===== src/rtl/led_ctrl_pkg.sv =====
// Shared constants for the LED sequencer: mode encoding, debouncer
// state encoding and default timing values.
package led_ctrl_pkg;

    localparam logic MODE_SHIFT = 1'b0;
    localparam logic MODE_FLASH = 1'b1;

    typedef enum logic [1:0] {
        STABLE_LO = 2'd0,
        CHK_HI    = 2'd1,
        STABLE_HI = 2'd2,
        CHK_LO    = 2'd3
    } deb_state_t;

    localparam int unsigned DEF_LIM0       = 12_500_000;
    localparam int unsigned DEF_LIM1       = 25_000_000;
    localparam int unsigned DEF_LIM2       = 50_000_000;
    localparam int unsigned DEF_LIM3       = 100_000_000;
    localparam int unsigned DEF_DEB_CYCLES = 1_000_000;

endpackage


===== src/rtl/led_seq_ctrl_if.sv =====
// Control/status bundle of the LED sequencer.
// master: drives i_enable, i_sw_speed, i_btn_mode; reads LED outputs.
// slave : the sequencer; reads controls, drives o_mux_sel, o_shift_leds,
//         o_flash_leds, o_tick.
interface led_seq_ctrl_if #(
    parameter int N_LEDS = 4
);

    logic              i_enable;
    logic [1:0]        i_sw_speed;
    logic              i_btn_mode;
    logic              o_mux_sel;
    logic [N_LEDS-1:0] o_shift_leds;
    logic [N_LEDS-1:0] o_flash_leds;
    logic              o_tick;

    modport master (
        output i_enable,
        output i_sw_speed,
        output i_btn_mode,
        input  o_mux_sel,
        input  o_shift_leds,
        input  o_flash_leds,
        input  o_tick
    );

    modport slave (
        input  i_enable,
        input  i_sw_speed,
        input  i_btn_mode,
        output o_mux_sel,
        output o_shift_leds,
        output o_flash_leds,
        output o_tick
    );

endinterface


===== src/rtl/btn_debounce.sv =====
// Button conditioner: 2-FF synchronizer, debounce FSM with stability counter.
// Ports: i_clk, i_reset (sync, active high), i_btn (raw), o_level
//        (debounced level), o_rise (one-cycle debounced press pulse).
module btn_debounce
    import led_ctrl_pkg::*;
#(
    parameter int unsigned DEB_CYCLES = DEF_DEB_CYCLES
) (
    input  logic i_clk,
    input  logic i_reset,
    input  logic i_btn,
    output logic o_level,
    output logic o_rise
);

    localparam int CW = $clog2(DEB_CYCLES + 1);
    localparam logic [CW-1:0] DONE_CNT = CW'(DEB_CYCLES - 1);

    logic          sync1_q;
    logic          sync2_q;
    logic [1:0]    fill_q;
    logic          armed_q;
    deb_state_t    state_q;
    deb_state_t    state_d;
    logic [CW-1:0] cnt_q;
    logic [CW-1:0] cnt_d;
    logic          done;

    assign done = (cnt_q == DONE_CNT);

    // armed_q: a press only counts once the synchronizer has shown the
    // button released, so a button held through reset never toggles.
    always_ff @(posedge i_clk) begin
        if (i_reset) begin
            sync1_q <= 1'b0;
            sync2_q <= 1'b0;
            fill_q  <= 2'b00;
            armed_q <= 1'b0;
            state_q <= STABLE_LO;
            cnt_q   <= '0;
        end else begin
            sync1_q <= i_btn;
            sync2_q <= sync1_q;
            fill_q  <= {fill_q[0], 1'b1};
            if (fill_q[1] && !sync2_q) begin
                armed_q <= 1'b1;
            end
            state_q <= state_d;
            cnt_q   <= cnt_d;
        end
    end

    always_comb begin
        state_d = state_q;
        cnt_d   = cnt_q;
        o_rise  = 1'b0;
        unique case (state_q)
            STABLE_LO: begin
                cnt_d = '0;
                if (sync2_q) state_d = CHK_HI;
            end
            CHK_HI: begin
                if (!sync2_q) begin
                    state_d = STABLE_LO;
                    cnt_d   = '0;
                end else if (done) begin
                    state_d = STABLE_HI;
                    cnt_d   = '0;
                    o_rise  = armed_q;
                end else begin
                    cnt_d = cnt_q + 1'b1;
                end
            end
            STABLE_HI: begin
                cnt_d = '0;
                if (!sync2_q) state_d = CHK_LO;
            end
            CHK_LO: begin
                if (sync2_q) begin
                    state_d = STABLE_HI;
                    cnt_d   = '0;
                end else if (done) begin
                    state_d = STABLE_LO;
                    cnt_d   = '0;
                end else begin
                    cnt_d = cnt_q + 1'b1;
                end
            end
            default: begin
                state_d = STABLE_LO;
                cnt_d   = '0;
            end
        endcase
    end

    assign o_level = (state_q == STABLE_HI) || (state_q == CHK_LO);

endmodule


===== src/rtl/led_seq_ctrl.sv =====
// LED sequencer: speed-selectable prescaler, rotating and blinking
// patterns, and a button-toggled display mode.
// Ports: i_clk, i_reset (sync, active high), bus (led_seq_ctrl_if.slave).
module led_seq_ctrl
    import led_ctrl_pkg::*;
#(
    parameter int          N_LEDS     = 4,
    parameter int          CNT_W      = 32,
    parameter int unsigned LIM0       = DEF_LIM0,
    parameter int unsigned LIM1       = DEF_LIM1,
    parameter int unsigned LIM2       = DEF_LIM2,
    parameter int unsigned LIM3       = DEF_LIM3,
    parameter int unsigned DEB_CYCLES = DEF_DEB_CYCLES
) (
    input  logic           i_clk,
    input  logic           i_reset,
    led_seq_ctrl_if.slave  bus
);

    localparam logic [CNT_W-1:0] LIM0_M1 = CNT_W'(LIM0 - 1);
    localparam logic [CNT_W-1:0] LIM1_M1 = CNT_W'(LIM1 - 1);
    localparam logic [CNT_W-1:0] LIM2_M1 = CNT_W'(LIM2 - 1);
    localparam logic [CNT_W-1:0] LIM3_M1 = CNT_W'(LIM3 - 1);
    localparam logic [N_LEDS-1:0] SHIFT_INIT = {{(N_LEDS-1){1'b0}}, 1'b1};

    logic [CNT_W-1:0]  cnt_q;
    logic [CNT_W-1:0]  lim_m1;
    logic              tick_q;
    logic              mode_q;
    logic [N_LEDS-1:0] shift_q;
    logic [N_LEDS-1:0] flash_q;
    logic              wrap;
    logic              deb_level;
    logic              deb_rise;
    logic              toggle;

    btn_debounce #(
        .DEB_CYCLES (DEB_CYCLES)
    ) u_deb (
        .i_clk   (i_clk),
        .i_reset (i_reset),
        .i_btn   (bus.i_btn_mode),
        .o_level (deb_level),
        .o_rise  (deb_rise)
    );

    // A rise is only meaningful while the debounced level is still low.
    assign toggle = deb_rise && !deb_level;

    always_comb begin
        lim_m1 = LIM0_M1;
        unique case (bus.i_sw_speed)
            2'd0: lim_m1 = LIM0_M1;
            2'd1: lim_m1 = LIM1_M1;
            2'd2: lim_m1 = LIM2_M1;
            2'd3: lim_m1 = LIM3_M1;
        endcase
    end

    // >= rather than == so a drop to a shorter period wraps at once.
    assign wrap = (cnt_q >= lim_m1);

    // o_tick is registered: it is high in the cycle after the count
    // reaches the limit. Patterns step on the edge that ends that cycle.
    always_ff @(posedge i_clk) begin
        if (i_reset) begin
            cnt_q   <= '0;
            tick_q  <= 1'b0;
            mode_q  <= MODE_SHIFT;
            shift_q <= SHIFT_INIT;
            flash_q <= '0;
        end else if (toggle) begin
            cnt_q   <= '0;
            tick_q  <= 1'b0;
            mode_q  <= ~mode_q;
            shift_q <= SHIFT_INIT;
            flash_q <= '0;
        end else begin
            if (bus.i_enable) begin
                cnt_q  <= wrap ? '0 : cnt_q + 1'b1;
                tick_q <= wrap;
            end else begin
                tick_q <= 1'b0;
            end
            if (tick_q) begin
                shift_q <= {shift_q[N_LEDS-2:0], shift_q[N_LEDS-1]};
                flash_q <= ~flash_q;
            end
        end
    end

    assign bus.o_mux_sel    = mode_q;
    assign bus.o_shift_leds = shift_q;
    assign bus.o_flash_leds = flash_q;
    assign bus.o_tick       = tick_q;

endmodule


===== src/flat_wrapper.sv =====
// flat-port wrapper written by rule: the top's interface ports become plain ports
module led_seq_ctrl_flat import led_ctrl_pkg::*;
#(
    parameter int          N_LEDS     = 4,
    parameter int          CNT_W      = 32,
    parameter int unsigned LIM0       = DEF_LIM0,
    parameter int unsigned LIM1       = DEF_LIM1,
    parameter int unsigned LIM2       = DEF_LIM2,
    parameter int unsigned LIM3       = DEF_LIM3,
    parameter int unsigned DEB_CYCLES = DEF_DEB_CYCLES
)
  (i_clk, i_reset, bus_i_enable, bus_i_sw_speed, bus_i_btn_mode, bus_o_mux_sel, bus_o_shift_leds, bus_o_flash_leds, bus_o_tick);
  led_seq_ctrl_if #(.N_LEDS(N_LEDS)) bus_i ();
  input  logic i_clk;
  input  logic i_reset;
  input wire logic [$bits(bus_i.i_enable)-1:0] bus_i_enable;
  input wire logic [$bits(bus_i.i_sw_speed)-1:0] bus_i_sw_speed;
  input wire logic [$bits(bus_i.i_btn_mode)-1:0] bus_i_btn_mode;
  output wire logic [$bits(bus_i.o_mux_sel)-1:0] bus_o_mux_sel;
  output wire logic [$bits(bus_i.o_shift_leds)-1:0] bus_o_shift_leds;
  output wire logic [$bits(bus_i.o_flash_leds)-1:0] bus_o_flash_leds;
  output wire logic [$bits(bus_i.o_tick)-1:0] bus_o_tick;
  assign bus_i.i_enable = bus_i_enable;
  assign bus_i.i_sw_speed = bus_i_sw_speed;
  assign bus_i.i_btn_mode = bus_i_btn_mode;
  assign bus_o_mux_sel = bus_i.o_mux_sel;
  assign bus_o_shift_leds = bus_i.o_shift_leds;
  assign bus_o_flash_leds = bus_i.o_flash_leds;
  assign bus_o_tick = bus_i.o_tick;
  led_seq_ctrl #(.N_LEDS(N_LEDS), .CNT_W(CNT_W), .LIM0(LIM0), .LIM1(LIM1), .LIM2(LIM2), .LIM3(LIM3), .DEB_CYCLES(DEB_CYCLES)) u_core (.i_clk(i_clk), .i_reset(i_reset), .bus(bus_i));
endmodule

===== config.mk =====
export PLATFORM = ihp-sg13g2
export DESIGN_NAME = led_seq_ctrl_flat
export DESIGN_NICKNAME = d
export VERILOG_FILES = /design/src/rtl/led_ctrl_pkg.sv /design/src/rtl/led_seq_ctrl_if.sv /design/src/rtl/btn_debounce.sv /design/src/rtl/led_seq_ctrl.sv /design/src/flat_wrapper.sv
export SDC_FILE = /design/constraint.sdc
export NUM_CORES = 1
export LEC_CHECK = 0
export CORE_ASPECT_RATIO = 2
export CORE_UTILIZATION = 55
export DETAILED_ROUTE_END_ITERATION = 12
export DONT_BUFFER_PORTS = 1
export PLACE_DENSITY = 0.8
export SLEW_MARGIN = 10
export SYNTH_ARGS = -nofsm -noshare
export SYNTH_HDL_FRONTEND = slang
export SYNTH_SLANG_ARGS = --single-unit

===== constraint.sdc =====
create_clock -name i_clk -period 1.4 [get_ports i_clk]
set_input_delay 0.21 -clock i_clk [delete_from_list [all_inputs] [get_ports i_clk]]
set_output_delay 0.21 -clock i_clk [all_outputs]
set_load 0.1 [all_outputs]

**After elaboration in Yosys (flattened, before gate mapping)**

Cells that the tools add are included.

- Bits in registers: 69
- Latch bits: 0
- RAM bits: 0
- Memory bits (read-only): 0
- Input bits: 6
- Word-level logic and storage cells: 57
- Memories: 0

- Add/subtract/negate cells: 2
- Multiply operators: 0
- Div/mod/pow operators: 0
- Order comparisons: 1
- Eq/ne operators: 11
- Shift operators: 0
- Mux-type cells: 17
- Bitwise logic cells: 3
- Reduce and logical (&&, ||, !) cells: 11

Operator list:

| operator | number |
|---|---|
| case mux 32 bit (4 select lines) | 1 |
| two-way mux 20 bit | 3 |
| case mux 20 bit (3 select lines) | 1 |
| adder 32 x 1 -> 32 bit (second input constant) | 1 |
| greater-or-equal comparator 32 bit | 1 |
| two-way mux 32 bit | 1 |
| adder 20 x 1 -> 20 bit (second input constant) | 1 |
| == test 20 bit (second input constant) | 1 |
| two-way mux 2 bit | 6 |
| == test 2 bit (second input constant) | 4 |
| case mux 2 bit (4 select lines) | 1 |
| != test 3 bit (second input constant) | 2 |
| == test 2 x 1 -> 1 bit (second input constant) | 2 |
| logical NOT 2 bit | 2 |
| two-way mux 1 bit | 4 |
| != test 2 bit (second input constant) | 2 |
| NOT 4 bit | 1 |
| AND reduction 4 bit | 1 |
| OR reduction 2 bit | 2 |
| OR reduction 3 bit | 1 |
| logical AND 1 bit | 2 |
| logical NOT 1 bit | 2 |
| NOT 1 bit | 2 |
| logical OR 1 bit | 1 |

**Longest topological paths before layout**

Gate-level depths: netlist of run 1.

- Depth in word-level cells: 6
- Mapped depth: 8
- Depth with buffers taken out: 6

**Modules after synthesis**

A second synthesis of run 1 with hierarchy kept.

- Cell total of the unflattened synthesis: 362
- Area, all modules: 6,045.5 um^2

Modules (own cells, without submodules):

| module | times used | cells an instance | area an instance (um^2) | seq. area each (um^2) |
|---|---|---|---|---|
| led_seq_ctrl | 1 | 231 | 3,674.1 | 1,812.6 |
| btn_debounce | 1 | 131 | 2,371.4 | 1,322.7 |

**Least setup slack after synthesis of run 1**

No wires, ideal clock.

- Path type: register to register
- Start point: register u_core.u_deb.cnt_q[0]
- End point: register u_core.u_deb.cnt_q[18]
- Setup time: 0.120 ns
- Arrival: 1.232 ns
- Required time: 1.280 ns
- Slack: 0.048 ns
- Stages on the path, launching flop included: 7
- Path buffers: 0
- Period minus slack after synthesis: 1.352 ns
- Path through: dfrbpq_1 -> nand4_1 -> or4_1 -> nor4_2 -> nand3_1 -> xor2_1 -> nor2_2

- Cells in the longest elaborated chain, start to end: 4

Ends and longest elaborated chain:

| what | RTL line | RTL |
|---|---|---|
| from (decl) | btn_debounce.sv:25 | `logic [CW-1:0] cnt_q;` |
| from (signal assigned) | btn_debounce.sv:49 | `cnt_q <= cnt_d;` |
| adder 20 x 1 -> 20 bit / == test 20 bit (equally long branches) | btn_debounce.sv:71, btn_debounce.sv:86, btn_debounce.sv:29 |  |
| two-way mux 20 bit * | btn_debounce.sv:66, btn_debounce.sv:82 |  |
| two-way mux 20 bit (on tied branches) | btn_debounce.sv:63, btn_debounce.sv:79 |  |
| case mux 20 bit (3 select lines) * | btn_debounce.sv:57 | `unique case (state_q)` |

Every way passes the cells marked *; elsewhere a longest branch is shown, timed or not.
A chain may end at the register's enable or synchronous reset.

**Final worst setup path of run 1**

- Start point: register u_core.u_deb.cnt_q[2]
- End point: register u_core.u_deb.cnt_q[19]

The elaborated chain is that of the path after synthesis.

==> report_table.html, run 1 <==
<table>
<tr><th>Metric</th><th>Value</th></tr>
<tr><th colspan="2">Status</th></tr>
<tr><td>Result of the run</td><td>finished with violations</td></tr>
<tr><td>Violated checks</td><td>max-fanout violations</td></tr>
<tr><th colspan="2">Power and ir drop</th></tr>
<tr><td>Leak Pwr</td><td>between 200 and 250 nW</td></tr>
<tr><td>Total design power</td><td>4.90 mW</td></tr>
<tr><td>Maximum resistive drop on vdd</td><td>just under 8 mV</td></tr>
<tr><td>Power per Cell Area</td><td>around 630 nW/um2</td></tr>
<tr><th colspan="2">GRT</th></tr>
<tr><td>Overall track demand over capacity in global routing</td><td>0.0743</td></tr>
<tr><td>Initial antenna violation count</td><td>0</td></tr>
<tr><td>Global-route wire length before repair</td><td>around 16 mm</td></tr>
<tr><td>Vias in the first global route</td><td>about 2.5k</td></tr>
<tr><td>Grt total ovfl</td><td>0</td></tr>
<tr><td>Pin count of the biggest net entering global routing</td><td>21</td></tr>
<tr><th colspan="2">Setup path</th></tr>
<tr><td>Critical-path cell with the highest stage delay</td><td>or4_1</td></tr>
<tr><td>Number of cells on the worst reg-to-reg path</td><td>7</td></tr>
<tr><td>Critical Path Fanout Max</td><td>4</td></tr>
<tr><td>Reg-to-reg critical path startpoint</td><td>u_core.u_deb.cnt_q[2]</td></tr>
<tr><td>Required time of the critical path</td><td>between 1500 and 2000 ps</td></tr>
<tr><td>Cell chain of the critical path</td><td>nand4_1, or4_1, nor4_2, buf_1, nand2b_1, xnor2_1, nor2_1</td></tr>
<tr><td>Worst path max stage delay</td><td>280 ps</td></tr>
<tr><td>Startpoint class of the critical path</td><td>register</td></tr>
<tr><td>Worst Setup SP</td><td>u_core.u_deb.cnt_q[2]</td></tr>
<tr><td>Count of buffering cells on the critical path with inverters included</td><td>1</td></tr>
<tr><td>Critical Setup Path Class</td><td>reg2reg</td></tr>
<tr><td>Kind of capture point of the worst setup path</td><td>register</td></tr>
<tr><td>Kind of cell adding the most delay to the critical path</td><td>simple AND/OR/NAND/NOR gates</td></tr>
<tr><td>CP arrival</td><td>roughly 1500 ps</td></tr>
<tr><td>Reg-to-reg setup timing slack</td><td>60 ps</td></tr>
<tr><td>Destination of the worst register-to-register timing path</td><td>u_core.u_deb.cnt_q[19]</td></tr>
<tr><th colspan="2">Floorplanning</th></tr>
<tr><td>TAP cells</td><td>0</td></tr>
<tr><td>Row count</td><td>39</td></tr>
<tr><td>Count of pins on the block boundary</td><td>16</td></tr>
<tr><td>Y dimension of the die</td><td>184 um</td></tr>
<tr><td>Initial core utilization</td><td>0.560</td></tr>
<tr><td>Width of the die</td><td>between 100 and 150 um</td></tr>
<tr><td>Area of the core region</td><td>between 10000 and 15000 um2</td></tr>
<tr><td>DIE AREA</td><td>about 20000 um2</td></tr>
<tr><th colspan="2">Yosys</th></tr>
<tr><td>Most instantiated library cell after synthesis</td><td>dfrbpq_1</td></tr>
<tr><td>Post-synthesis instance area</td><td>6110 um2</td></tr>
<tr><td>Number of library cell types mapped by synthesis</td><td>31</td></tr>
<tr><td>Top cells by area, synth</td><td>dfrbpq_1 (51%), xnor2_1 (7.4%), nor3_1 (5.2%)</td></tr>
<tr><td>Largest family of logic cells by synthesized area</td><td>simple AND/OR/NAND/NOR gates</td></tr>
<tr><td>Post-synthesis xor/xnor area fraction</td><td>0.121</td></tr>
<tr><td>Synth top area share</td><td>0.513</td></tr>
<tr><td>Post-synthesis sequential element count</td><td>64</td></tr>
<tr><td>Portion of netlist area occupied by mux cells</td><td>0.00297</td></tr>
<tr><td>Simple-gate share of the synthesized area</td><td>0.260</td></tr>
<tr><td>Number of cells produced by synthesis</td><td>approximately 360</td></tr>
<tr><td>Register area share after synthesis</td><td>0.513</td></tr>
<tr><td>Top_reg_cell synth</td><td>dfrbpq_1</td></tr>
<tr><td>Syn_area_per_cell</td><td>approximately 17 um2</td></tr>
<tr><td>Count of synthesis-stage warnings from yosys</td><td>1</td></tr>
<tr><td>Yosys top cell by area</td><td>dfrbpq_1</td></tr>
<tr><td>Synthesized-area fraction occupied by ao, oa, aoi and oai cells</td><td>0.0573</td></tr>
<tr><td>Top post-synthesis cells by count</td><td>dfrbpq_1 (64), nor2_1 (42), nor3_1 (35)</td></tr>
<tr><th colspan="2">Min path</th></tr>
<tr><td>Sink of the worst hold path</td><td>u_core.cnt_q[0]</td></tr>
<tr><td>Min-Delay Path Depth</td><td>2</td></tr>
<tr><td>Path category of the worst min-delay check</td><td>in2reg</td></tr>
<tr><td>Startpoint of the lowest-slack hold path</td><td>bus_i_enable</td></tr>
<tr><th colspan="2">Timing</th></tr>
<tr><td>FMAX</td><td>approximately 0.75 GHz</td></tr>
<tr><td>Pins Over Slew Limit</td><td>0</td></tr>
<tr><td>Hold Fails Final Rpt</td><td>0</td></tr>
<tr><td>Worst slew slack as a fraction of its limit</td><td>0.826</td></tr>
<tr><td>Final setup violating endpoints</td><td>0</td></tr>
<tr><td>Final worst path period share</td><td>0.955</td></tr>
<tr><td>RSZ-0062 raised after global routing</td><td>true</td></tr>
<tr><td>Final Critical Period</td><td>between 1000 and 1500 ps</td></tr>
<tr><td>Worst-Margin Slew</td><td>438 ps</td></tr>
<tr><td>Clock Skew</td><td>between 6 and 7 ps</td></tr>
<tr><td>Pins over their fanout limit</td><td>1</td></tr>
<tr><th colspan="2">Detailed routing</th></tr>
<tr><td>Detailed-routed wire length on Metal4</td><td>728 um</td></tr>
<tr><td>Metal2 Wirelength</td><td>~6.3 mm</td></tr>
<tr><td>Overall via count from detail_route</td><td>2702</td></tr>
<tr><td>Routed wire per std cell</td><td>around 20 um</td></tr>
<tr><td>Routed Metal3 length</td><td>approximately 2.8 mm</td></tr>
<tr><td>Antenna violation net count after detailed routing</td><td>0</td></tr>
<tr><td>Drt first-iter violations</td><td>between 150 and 200</td></tr>
<tr><td>DRC violations left</td><td>0</td></tr>
<tr><td>Number of detailed-routing iterations run before antenna repair</td><td>4</td></tr>
<tr><td>DR vias/cell</td><td>about 5.5</td></tr>
<tr><td>DRT Wirelength</td><td>around 9.8 mm</td></tr>
<tr><th colspan="2">Final layout</th></tr>
<tr><td>Register area</td><td>between 3000 and 4000 um2</td></tr>
<tr><td>Final #Nets</td><td>about 500</td></tr>
<tr><td>Post-route core utilization</td><td>0.710</td></tr>
<tr><td>Number of filler cells placed in the layout</td><td>roughly 490</td></tr>
<tr><td>Area of the multi-input gates</td><td>around 2700 um2</td></tr>
<tr><td>Share of post-route cells with drive strength above 1</td><td>0.0883</td></tr>
<tr><td>Area growth from synthesis to layout</td><td>26.7%</td></tr>
<tr><td>Antenna Diode Count</td><td>0</td></tr>
<tr><th colspan="2">Placed design</th></tr>
<tr><td>Final HPWL DP</td><td>between 7 and 8 mm</td></tr>
<tr><td>Final estimated routing congestion in global placement</td><td>0.443</td></tr>
<tr><td>Port bufs</td><td>0</td></tr>
<tr><th colspan="2">Clock network</th></tr>
<tr><td>Number of clock sinks</td><td>64</td></tr>
<tr><td>Insertion delay of the later-clocked pin in the worst-skew pair</td><td>290 ps</td></tr>
<tr><td>Level count of the clock H-tree</td><td>4</td></tr>
<tr><td>Clock root buffer</td><td>buf_8</td></tr>
<tr><td>Cts bufs inserted</td><td>17</td></tr>
<tr><td>TritonCTS clock tree</td><td>done</td></tr>
<tr><td>CTS clock-pin slew for the worst setup and hold paths</td><td>approximately 30 ps</td></tr>
<tr><td>Largest buffer count on any clock path</td><td>2</td></tr>
<tr><th colspan="2">Run</th></tr>
<tr><td>Max-cap violations</td><td>0</td></tr>
</table>
[worst max path at each step]
| stage | end | depth (start not counted) | slack, ps |
|---|---|---|---|
| CTS | u_core.u_deb.cnt_q[18] | 6 | 3 |
| global route | u_core.u_deb.cnt_q[18] | 6 | -70 |
| floorplan | u_core.u_deb.cnt_q[18] | 6 | 50 |
| detailed placement | u_core.u_deb.cnt_q[13] | 7 | 3 |
| finish | u_core.u_deb.cnt_q[19] | 7 | 60 |
| global placement | u_core.u_deb.cnt_q[18] | 6 | 30 |
[cells in the final DEF, fill, tap and decap left out, drive strengths merged]
master / count
or4: 2
dlygate4sd3: 2
nand3: 13
tiehi: 64
and4: 2
mux2: 1
nor2: 44
o21ai: 15
inv: 18
and2: 11
nand2b: 7
or2: 10
a221oi: 4
xnor2: 31
buf: 75
nand3b: 1
nand2: 21
nor2b: 11
a22oi: 2
xor2: 20
a21o: 3
a21oi: 10
dfrbpq: 64
and3: 4
nor3: 35
nand4: 13
nor4: 4
[metrics by stage]
stage | TNS, ps | setup WS (ps) | hold WS (ps) | cells | area (um2)
global route | -202 | -73.8 | 15.8 | 487 | 7740
global placement | 0 | 27.4 | 245 | 454 | 6800
floorplan | 0 | 48.3 | 246 | 426 | 6560
detailed placement | 0 | 2.74 | 245 | 454 | 6800
CTS | 0 | 3.13 | 20.8 | 473 | 7580
finish | 0 | 63.6 | 46.2 | 487 | 7740
[where the power goes]
| group | switching [mW] | internal, mW | total [mW] |
|---|---|---|---|
| Clock | 0.626 | 1.70 | 2.33 |
| Sequential | 0.00461 | 2.49 | 2.49 |
| Combinational | 0.0492 | 0.0309 | 0.0802 |
| Total | 0.680 | 4.22 | 4.90 |
[repair_timing]
item,in CTS,in global routing
gates cloned,0,0
setup buffers,0,14
hold endpoints to repair,7,0
hold buffers,2,0
gates resized for setup,1,15
pin swaps,0,16
endpoints found under the setup margin,1,29
[per-layer routing]
metal | up-vias | global-route usage | share of wire
Metal1 | 1466 | - | -
Metal2 | 1125 | 0.244 | 0.64
Metal3 | 111 | 0.0780 | 0.29
Metal4 | 0 | 0 | 0.074
Metal5 | - | 0 | 0
[sequential cells by signal (all words and copies together) (netlist names)]
signal / count
u_core.bus.o_mux_sel: 1
u_core.bus.o_tick: 1
u_core.cnt_q: 27
u_core.u_deb.fill_q: 2
u_core.u_deb.cnt_q: 20
u_core.u_deb.sync1_q: 1
u_core.bus.o_flash_leds: 4
u_core.u_deb.state_q: 2
u_core.u_deb.armed_q: 1
u_core.bus.o_shift_leds: 4
u_core.u_deb.sync2_q: 1
[logic make-up (layout without fill, tap and decap cells)]
kind of cell,Yosys count,count (layout)
buf+inv,34,95
xor+xnor,51,51
simple gates,178,178
compound gates,34,34
mux,1,1
other cells,1,64
flops,64,64
[cell type report]
class / instances / share of cell area
Tie cell: 64 / 0.0600
Multi-Input combinational cell: 264 / 0.351
Sequential cell: 64 / 0.406
Inverter: 18 / 0.0127
Clock buffer: 17 / 0.0968
Timing Repair Buffer: 60 / 0.0736
Power figures use the tool's default switching activity.
==> run 2, diff against run 1 <==
- HOLD_SLACK_MARGIN: default -> 0.1
==> report_table.html, run 2 (same netlist as run 1, synthesis figures left out) <==
<table>
<tr><th>Metric</th><th>Value</th></tr>
<tr><th colspan="2">Timing</th></tr>
<tr><td>Final WS setup</td><td>62.3 ps (-1.30 ps)</td></tr>
<tr><td>Final worst path period share</td><td>0.956 (about the same)</td></tr>
<tr><td>RSZ-0062 raised after global routing</td><td>true</td></tr>
<tr><td>Accumulated negative setup slack</td><td>0 ps (unchanged)</td></tr>
<tr><td>Final setup violating endpoints</td><td>0 (unchanged)</td></tr>
<tr><td>Worst-Margin Slew</td><td>437 ps (-0.0482 ps)</td></tr>
<tr><td>Hold Fails Final Rpt</td><td>0 (unchanged)</td></tr>
<tr><td>Pins over their fanout limit</td><td>1 (unchanged)</td></tr>
<tr><td>Pins Over Slew Limit</td><td>0 (unchanged)</td></tr>
<tr><td>Clock Skew</td><td>10.6 ps (+4.56 ps)</td></tr>
<tr><td>Worst slew slack as a fraction of its limit</td><td>0.826 (about the same)</td></tr>
<tr><td>FMAX</td><td>0.748 GHz (about the same)</td></tr>
<tr><td>Post-Route Hold Slack</td><td>130 ps (+84.1 ps)</td></tr>
<tr><td>Final Critical Period</td><td>1340 ps (+1.30 ps)</td></tr>
<tr><th colspan="2">Detailed routing</th></tr>
<tr><td>DRT Wirelength</td><td>9.84 mm (+0.34%)</td></tr>
<tr><td>DRC violations left</td><td>0 (unchanged)</td></tr>
<tr><td>Antenna violation net count after detailed routing</td><td>0 (unchanged)</td></tr>
<tr><td>Overall via count from detail_route</td><td>2700 (-0.074%)</td></tr>
<tr><td>Drt first-iter violations</td><td>171 (-1.7%)</td></tr>
<tr><td>DR vias/cell</td><td>5.52 (-0.48%)</td></tr>
<tr><td>Routed wire per std cell</td><td>20.1 um (about the same)</td></tr>
<tr><td>Number of detailed-routing iterations run before antenna repair</td><td>4 (unchanged)</td></tr>
<tr><th colspan="2">Power and ir drop</th></tr>
<tr><td>Maximum resistive drop on vdd</td><td>7.98 mV (+0.75%)</td></tr>
<tr><td>Power per Cell Area</td><td>632 nW/um2 (-0.17%)</td></tr>
<tr><td>Sw frac</td><td>0.139 (+0.000673)</td></tr>
<tr><td>Cell-internal power</td><td>4.23 mW (about the same)</td></tr>
<tr><td>Clock Power Share</td><td>0.475 (about the same)</td></tr>
<tr><td>Sequential Power Share</td><td>0.508 (about the same)</td></tr>
<tr><td>Combinational share of power</td><td>0.017 (about the same)</td></tr>
<tr><td>Net switching component of the power</td><td>684 uW (+0.62%)</td></tr>
<tr><td>Leak Pwr</td><td>246 nW (-0.27%)</td></tr>
<tr><th colspan="2">Final layout</th></tr>
<tr><td>Largest registers</td><td>u_core.cnt_q: 27 flops, u_core.u_deb.cnt_q: 20 flops</td></tr>
<tr><td>Area growth from synthesis to layout</td><td>27.1%</td></tr>
<tr><td>Max FFs per register</td><td>27 (unchanged)</td></tr>
<tr><td>Number of filler cells placed in the layout</td><td>484 (-0.62%)</td></tr>
<tr><td>Antenna Diode Count</td><td>0 (unchanged)</td></tr>
<tr><td>Share of post-route cells with drive strength above 1</td><td>0.0879 (-0.000361)</td></tr>
<tr><td>Most common cell after layout, fill and taps aside</td><td>tiehi</td></tr>
<tr><td>Commonest cells after routing, fill and taps aside</td><td>tiehi (64), dfrbpq_1 (59), buf_1 (47)</td></tr>
<tr><td>Most flops, register</td><td>u_core.cnt_q</td></tr>
<tr><td>Final #Nets</td><td>497 (+0.40%)</td></tr>
<tr><th colspan="2">GRT</th></tr>
<tr><td>Vias in the first global route</td><td>2537 (-0.12%)</td></tr>
<tr><td>Grt total ovfl</td><td>0 (unchanged)</td></tr>
<tr><td>Initial antenna violation count</td><td>0 (unchanged)</td></tr>
<tr><td>Overall track demand over capacity in global routing</td><td>0.0742 (-0.000154)</td></tr>
<tr><td>Pin count of the biggest net entering global routing</td><td>21 (unchanged)</td></tr>
<tr><td>Global-route wire length before repair</td><td>16.0 mm (-0.27%)</td></tr>
<tr><th colspan="2">Setup path</th></tr>
<tr><td>Required time of the critical path</td><td>1570 ps (about the same)</td></tr>
<tr><td>Kind of capture point of the worst setup path</td><td>register</td></tr>
<tr><td>Startpoint class of the critical path</td><td>register</td></tr>
<tr><td>Critical Setup Path Class</td><td>reg2reg</td></tr>
<tr><td>Critical Path Fanout Max</td><td>4 (unchanged)</td></tr>
<tr><td>CP arrival</td><td>1500 ps (about the same)</td></tr>
<tr><th colspan="2">Clock network</th></tr>
<tr><td>Level count of the clock H-tree</td><td>4 (unchanged)</td></tr>
<tr><td>Largest buffer count on any clock path</td><td>2 (unchanged)</td></tr>
<tr><td>Clock root buffer</td><td>buf_8</td></tr>
<tr><td>Cts bufs inserted</td><td>17 (unchanged)</td></tr>
<tr><td>TritonCTS clock tree</td><td>done</td></tr>
<tr><td>Insertion delay of the later-clocked pin in the worst-skew pair</td><td>290 ps (about the same)</td></tr>
<tr><td>Number of clock sinks</td><td>64 (unchanged)</td></tr>
<tr><td>CTS clock-pin slew for the worst setup and hold paths</td><td>30 ps (about the same)</td></tr>
<tr><th colspan="2">Placed design</th></tr>
<tr><td>Worst slack at placement</td><td>2.74 ps (unchanged)</td></tr>
<tr><td>Port bufs</td><td>0 (unchanged)</td></tr>
<tr><td>Final estimated routing congestion in global placement</td><td>0.443 (unchanged)</td></tr>
<tr><td>Final HPWL DP</td><td>7.19 mm (unchanged)</td></tr>
<tr><th colspan="2">Floorplanning</th></tr>
<tr><td>Initial core utilization</td><td>0.560 (unchanged)</td></tr>
<tr><td>Area of the core region</td><td>10900 um2 (unchanged)</td></tr>
<tr><td>Width of the die</td><td>110 um (unchanged)</td></tr>
<tr><td>TAP cells</td><td>0 (unchanged)</td></tr>
<tr><td>Row count</td><td>39 (unchanged)</td></tr>
<tr><td>Count of pins on the block boundary</td><td>16 (unchanged)</td></tr>
<tr><td>Y dimension of the die</td><td>184 um (unchanged)</td></tr>
<tr><td>DIE AREA</td><td>20200 um2 (unchanged)</td></tr>
<tr><th colspan="2">Status</th></tr>
<tr><td>Violated checks</td><td>max-fanout violations</td></tr>
<tr><td>Result of the run</td><td>finished with violations</td></tr>
<tr><th colspan="2">Min path</th></tr>
<tr><td>Path category of the worst min-delay check</td><td>in2reg</td></tr>
<tr><th colspan="2">Run</th></tr>
<tr><td>Max-cap violations</td><td>0 (unchanged)</td></tr>
</table>
-- run 2: cell count changes in the layout (fill, tap and decap cells not counted), sizes merged --
cell / before / now
dlygate4sd3: 2 / 3
buf: 75 / 76
-- run 2: path summary, 6_finish.rpt --
| path | slack [ps] | depth (start not counted) | start | endpoint |
|---|---|---|---|---|
| worst max-delay path | 60 | 7 | u_core.u_deb.cnt_q[2] | u_core.u_deb.cnt_q[19] |
| worst min-delay path | 130 | 3 | bus_i_enable | u_core.cnt_q[3] |
| worst max register to register | 60 | 7 | u_core.u_deb.cnt_q[2] | u_core.u_deb.cnt_q[19] |
| worst min register to register | 250 | 1 | u_core.u_deb.sync1_q | u_core.u_deb.sync2_q |
-- run 2: worst max-delay path, cell delays in order, from the launching register on --
cell      delay [ps]
dfrbpq_2         190
nand4_1          180
or4_1            280
nor4_2           220
buf_1            120
nand2b_1          70
xnor2_1          100
nor2_1            50
-- run 2: metal layers --
layer,global-route usage,wire [um]
Metal5,0,0
Metal4,0,748
Metal3,0.0778,2820
Metal2,0.243,6280
-- run 2: timing repair --
item,4_1_cts,5_1_grt
hold buffers,3,0
setup buffers,0,14
pin swaps,0,16
endpoints found under the setup margin,1,29
resized for setup,1,15
hold endpoints to repair,11,0
-- run 2: power by group through the flow --
stage | clock network, mW | registers [mW] | logic, mW
floorplan | 0 | 2.51 | 0.0613
global placement | 0 | 2.51 | 0.0697
detailed placement | 0 | 2.51 | 0.0716
CTS | 2.37 | 2.49 | 0.0789
global route | 2.45 | 2.49 | 0.0928
finish | 2.33 | 2.49 | 0.0833
-- run 2: layout make-up --
| type | instances | area (um2) | area share |
|---|---|---|---|
| Sequential cell | 64 | 3140 | 0.405 |
| Tie cell | 64 | 464 | 0.0598 |
| Timing Repair Buffer | 62 | 593 | 0.0764 |
| Multi-Input combinational cell | 264 | 2710 | 0.350 |
| Inverter | 18 | 98.0 | 0.0126 |
| Clock buffer | 17 | 749 | 0.0965 |
-- run 2: metrics by stage --
stage	utilization	total power, mW	cell area [um2]	std cells
after CTS	0.697	4.94	7600	474
after global placement	0.624	2.58	6800	454
after floorplan	-	2.57	6560	426
after global routing	0.712	5.04	7760	489
after detailed placement	0.624	2.58	6800	454
final	0.712	4.91	7760	489
==> run 3, diff against run 2 <==
- PLACE_DENSITY: 0.8 -> 0.77
- clock period: 1.4 -> 1.5 ns (I/O delays scaled with it)
==> report_table.html, run 3 (same netlist as run 1, synthesis figures left out) <==
<table>
<tr><th>Metric</th><th>Value</th></tr>
<tr><th colspan="2">Detailed routing</th></tr>
<tr><td>Drt first-iter violations</td><td>159 (-7.0%)</td></tr>
<tr><td>DRT Wirelength</td><td>9.33 mm (-5.2%)</td></tr>
<tr><td>DR vias/cell</td><td>5.54 (+0.38%)</td></tr>
<tr><td>Antenna violation net count after detailed routing</td><td>0 (unchanged)</td></tr>
<tr><td>Number of detailed-routing iterations run before antenna repair</td><td>4 (unchanged)</td></tr>
<tr><td>Routed wire per std cell</td><td>19.8 um (-1.7%)</td></tr>
<tr><td>Overall via count from detail_route</td><td>2616 (-3.1%)</td></tr>
<tr><td>DRC violations left</td><td>0 (unchanged)</td></tr>
<tr><th colspan="2">Power and ir drop</th></tr>
<tr><td>Maximum resistive drop on vdd</td><td>7.63 mV (-4.4%)</td></tr>
<tr><td>Sw frac</td><td>0.137 (-0.00269)</td></tr>
<tr><td>Net switching component of the power</td><td>623 uW (-9.0%)</td></tr>
<tr><td>Clock Power Share</td><td>0.475 (about the same)</td></tr>
<tr><td>Combinational share of power</td><td>0.015 (-0.002)</td></tr>
<tr><td>Sequential Power Share</td><td>0.510 (+0.002)</td></tr>
<tr><td>Cell-internal power</td><td>3.94 mW (-6.9%)</td></tr>
<tr><td>Power per Cell Area</td><td>605 nW/um2 (-4.3%)</td></tr>
<tr><td>Leak Pwr</td><td>252 nW (+2.1%)</td></tr>
<tr><th colspan="2">Setup path</th></tr>
<tr><td>Kind of capture point of the worst setup path</td><td>register</td></tr>
<tr><td>Critical Path Fanout Max</td><td>4 (unchanged)</td></tr>
<tr><td>CP arrival</td><td>1550 ps (+50 ps)</td></tr>
<tr><td>Required time of the critical path</td><td>1650 ps (+80 ps)</td></tr>
<tr><td>Worst path max stage delay</td><td>250 ps (-30 ps)</td></tr>
<tr><td>Cell chain of the critical path</td><td>nand3_1, or4_1, nor2_2, buf_1, nand4_1, xor2_1, nor3_1</td></tr>
<tr><td>Critical-path cell with the highest stage delay</td><td>or4_1</td></tr>
<tr><td>Startpoint class of the critical path</td><td>register</td></tr>
<tr><td>Critical Setup Path Class</td><td>reg2reg</td></tr>
<tr><td>Count of buffering cells on the critical path with inverters included</td><td>1 (unchanged)</td></tr>
<tr><td>Kind of cell adding the most delay to the critical path</td><td>simple AND/OR/NAND/NOR gates</td></tr>
<tr><th colspan="2">Clock network</th></tr>
<tr><td>Cts bufs inserted</td><td>17 (unchanged)</td></tr>
<tr><td>Insertion delay of the later-clocked pin in the worst-skew pair</td><td>290 ps (about the same)</td></tr>
<tr><td>TritonCTS clock tree</td><td>done</td></tr>
<tr><td>CTS clock-pin slew for the worst setup and hold paths</td><td>30 ps (about the same)</td></tr>
<tr><td>Clock root buffer</td><td>buf_8</td></tr>
<tr><td>Largest buffer count on any clock path</td><td>2 (unchanged)</td></tr>
<tr><td>Level count of the clock H-tree</td><td>4 (unchanged)</td></tr>
<tr><td>Number of clock sinks</td><td>64 (unchanged)</td></tr>
<tr><th colspan="2">Placed design</th></tr>
<tr><td>Worst slack at placement</td><td>45.3 ps (+42.5 ps)</td></tr>
<tr><td>Final estimated routing congestion in global placement</td><td>0.463 (+4.7%)</td></tr>
<tr><td>Port bufs</td><td>0 (unchanged)</td></tr>
<tr><td>Final HPWL DP</td><td>7.05 mm (-1.8%)</td></tr>
<tr><th colspan="2">Timing</th></tr>
<tr><td>Pins Over Slew Limit</td><td>0 (unchanged)</td></tr>
<tr><td>Post-Route Hold Slack</td><td>142 ps (+12.1 ps)</td></tr>
<tr><td>Clock Skew</td><td>4.62 ps (-6.02 ps)</td></tr>
<tr><td>Final setup violating endpoints</td><td>0 (unchanged)</td></tr>
<tr><td>Pins over their fanout limit</td><td>1 (unchanged)</td></tr>
<tr><td>Worst slew slack as a fraction of its limit</td><td>0.817 (-0.00841)</td></tr>
<tr><td>Final worst path period share</td><td>0.934 (-0.0220)</td></tr>
<tr><td>Hold Fails Final Rpt</td><td>0 (unchanged)</td></tr>
<tr><td>Final Critical Period</td><td>1400 ps (+62.5 ps)</td></tr>
<tr><td>Final WS setup</td><td>99.7 ps (+37.5 ps)</td></tr>
<tr><td>Worst-Margin Slew</td><td>459 ps (+21.1 ps)</td></tr>
<tr><td>FMAX</td><td>0.714 GHz (-4.5%)</td></tr>
<tr><td>Accumulated negative setup slack</td><td>0 ps (unchanged)</td></tr>
<tr><td>RSZ-0062 raised after global routing</td><td>false</td></tr>
<tr><th colspan="2">GRT</th></tr>
<tr><td>Overall track demand over capacity in global routing</td><td>0.0717 (-0.00247)</td></tr>
<tr><td>Vias in the first global route</td><td>2577 (+1.6%)</td></tr>
<tr><td>Initial antenna violation count</td><td>0 (unchanged)</td></tr>
<tr><td>Global-route wire length before repair</td><td>15.5 mm (-3.1%)</td></tr>
<tr><td>Pin count of the biggest net entering global routing</td><td>21 (unchanged)</td></tr>
<tr><td>Grt total ovfl</td><td>0 (unchanged)</td></tr>
<tr><th colspan="2">Final layout</th></tr>
<tr><td>Register area</td><td>3140 um2 (-0.29%)</td></tr>
<tr><td>Number of filler cells placed in the layout</td><td>523 (+8.1%)</td></tr>
<tr><td>Largest registers</td><td>u_core.cnt_q: 27 flops, u_core.u_deb.cnt_q: 20 flops</td></tr>
<tr><td>Area of the multi-input gates</td><td>2710 um2 (-0.20%)</td></tr>
<tr><td>Commonest cells after routing, fill and taps aside</td><td>dfrbpq_1 (64), tiehi (64), nor2_1 (41)</td></tr>
<tr><td>Area growth from synthesis to layout</td><td>23.4%</td></tr>
<tr><td>Most flops, register</td><td>u_core.cnt_q</td></tr>
<tr><td>Max FFs per register</td><td>27 (unchanged)</td></tr>
<tr><td>Share of post-route cells with drive strength above 1</td><td>0.0593 (-0.0286)</td></tr>
<tr><td>Antenna Diode Count</td><td>0 (unchanged)</td></tr>
<tr><td>Final #Nets</td><td>480 (-3.4%)</td></tr>
<tr><th colspan="2">Floorplanning</th></tr>
<tr><td>Area of the core region</td><td>10900 um2 (unchanged)</td></tr>
<tr><td>Count of pins on the block boundary</td><td>16 (unchanged)</td></tr>
<tr><td>DIE AREA</td><td>20200 um2 (unchanged)</td></tr>
<tr><td>Row count</td><td>39 (unchanged)</td></tr>
<tr><td>Initial core utilization</td><td>0.560 (unchanged)</td></tr>
<tr><td>Y dimension of the die</td><td>184 um (unchanged)</td></tr>
<tr><td>Width of the die</td><td>110 um (unchanged)</td></tr>
<tr><td>TAP cells</td><td>0 (unchanged)</td></tr>
<tr><th colspan="2">Min path</th></tr>
<tr><td>Path category of the worst min-delay check</td><td>in2reg</td></tr>
<tr><th colspan="2">Run</th></tr>
<tr><td>Max-cap violations</td><td>0 (unchanged)</td></tr>
<tr><th colspan="2">Status</th></tr>
<tr><td>Violated checks</td><td>max-fanout violations</td></tr>
<tr><td>Result of the run</td><td>finished with violations</td></tr>
</table>
==> run 3: cell count changes in the layout (fill, tap and decap cells not counted), sizes merged <==
| cell | delta |
|---|---|
| buf | -17 |
==> run 3: power groups by stage <==
stage          registers [mW]  clock network (mW)  logic (mW)
3_5_place_dp             2.35                   0      0.0556
5_1_grt                  2.33                2.27      0.0769
6_report                 2.33                2.16      0.0672
2_1_floorplan            2.35                   0      0.0572
3_3_place_gp             2.35                   0      0.0548
4_1_cts                  2.33                2.20      0.0622
==> run 3: stage by stage <==
| stage | cell area [um2] | instances | total power [mW] | utilization |
|---|---|---|---|---|
| 2_1_floorplan | 6560 | 426 | 2.40 | - |
| 3_3_place_gp | 6670 | 446 | 2.40 | 0.612 |
| 3_5_place_dp | 6670 | 446 | 2.40 | 0.612 |
| 4_1_cts | 7470 | 466 | 4.59 | 0.686 |
| 5_1_grt | 7530 | 472 | 4.67 | 0.691 |
| 6_report | 7530 | 472 | 4.56 | 0.691 |
==> run 3: worst register-to-register path: cells and delay by family (launching register included) <==
kind / cells / stage delay (ps)
AND/OR/NAND/NOR: 5 / 770
XOR/XNOR: 1 / 150
buffers and inverters: 1 / 120
flip-flops: 1 / 210
==> run 3: path summary, 6_finish.rpt <==
| kind | start | slack [ps] | depth (start not counted) | to |
|---|---|---|---|---|
| min reg2reg | u_core.u_deb.sync1_q | 260 | 1 | u_core.u_deb.sync2_q |
| min | bus_i_enable | 140 | 3 | u_core.cnt_q[3] |
| max | u_core.cnt_q[1] | 100 | 7 | u_core.cnt_q[19] |
| max reg2reg | u_core.cnt_q[1] | 100 | 7 | u_core.cnt_q[19] |
==> run 3: per-layer routing <==
| metal | vias to the layer above | routed length [um] | GRT usage |
|---|---|---|---|
| Metal5 | - | 0 | 0 |
| Metal1 | 1438 | - | - |
| Metal4 | 0 | 446 | 0 |
| Metal2 | 1104 | 6040 | 0.228 |
| Metal3 | 74 | 2850 | 0.0805 |
==> run 3: layout make-up <==
| class | instances | share of cell area |
|---|---|---|
| timing repair buffer | 45 | 0.0501 |
| clock buffer | 17 | 0.0995 |
| tie | 64 | 0.0617 |
| inverter | 18 | 0.0130 |
| sequential | 64 | 0.416 |
| multi-input combinational | 264 | 0.360 |
==> run 3: timing repair <==
action | 4_1_cts | 5_1_grt
endpoints found under the hold margin | 11 | 0
setup endpoints to repair | 1 | 16
hold buffers | 3 | 0
pin swaps | 1 | 4
cloned | 0 | 0
setup buffers | 0 | 5
gates resized for setup | 0 | 3
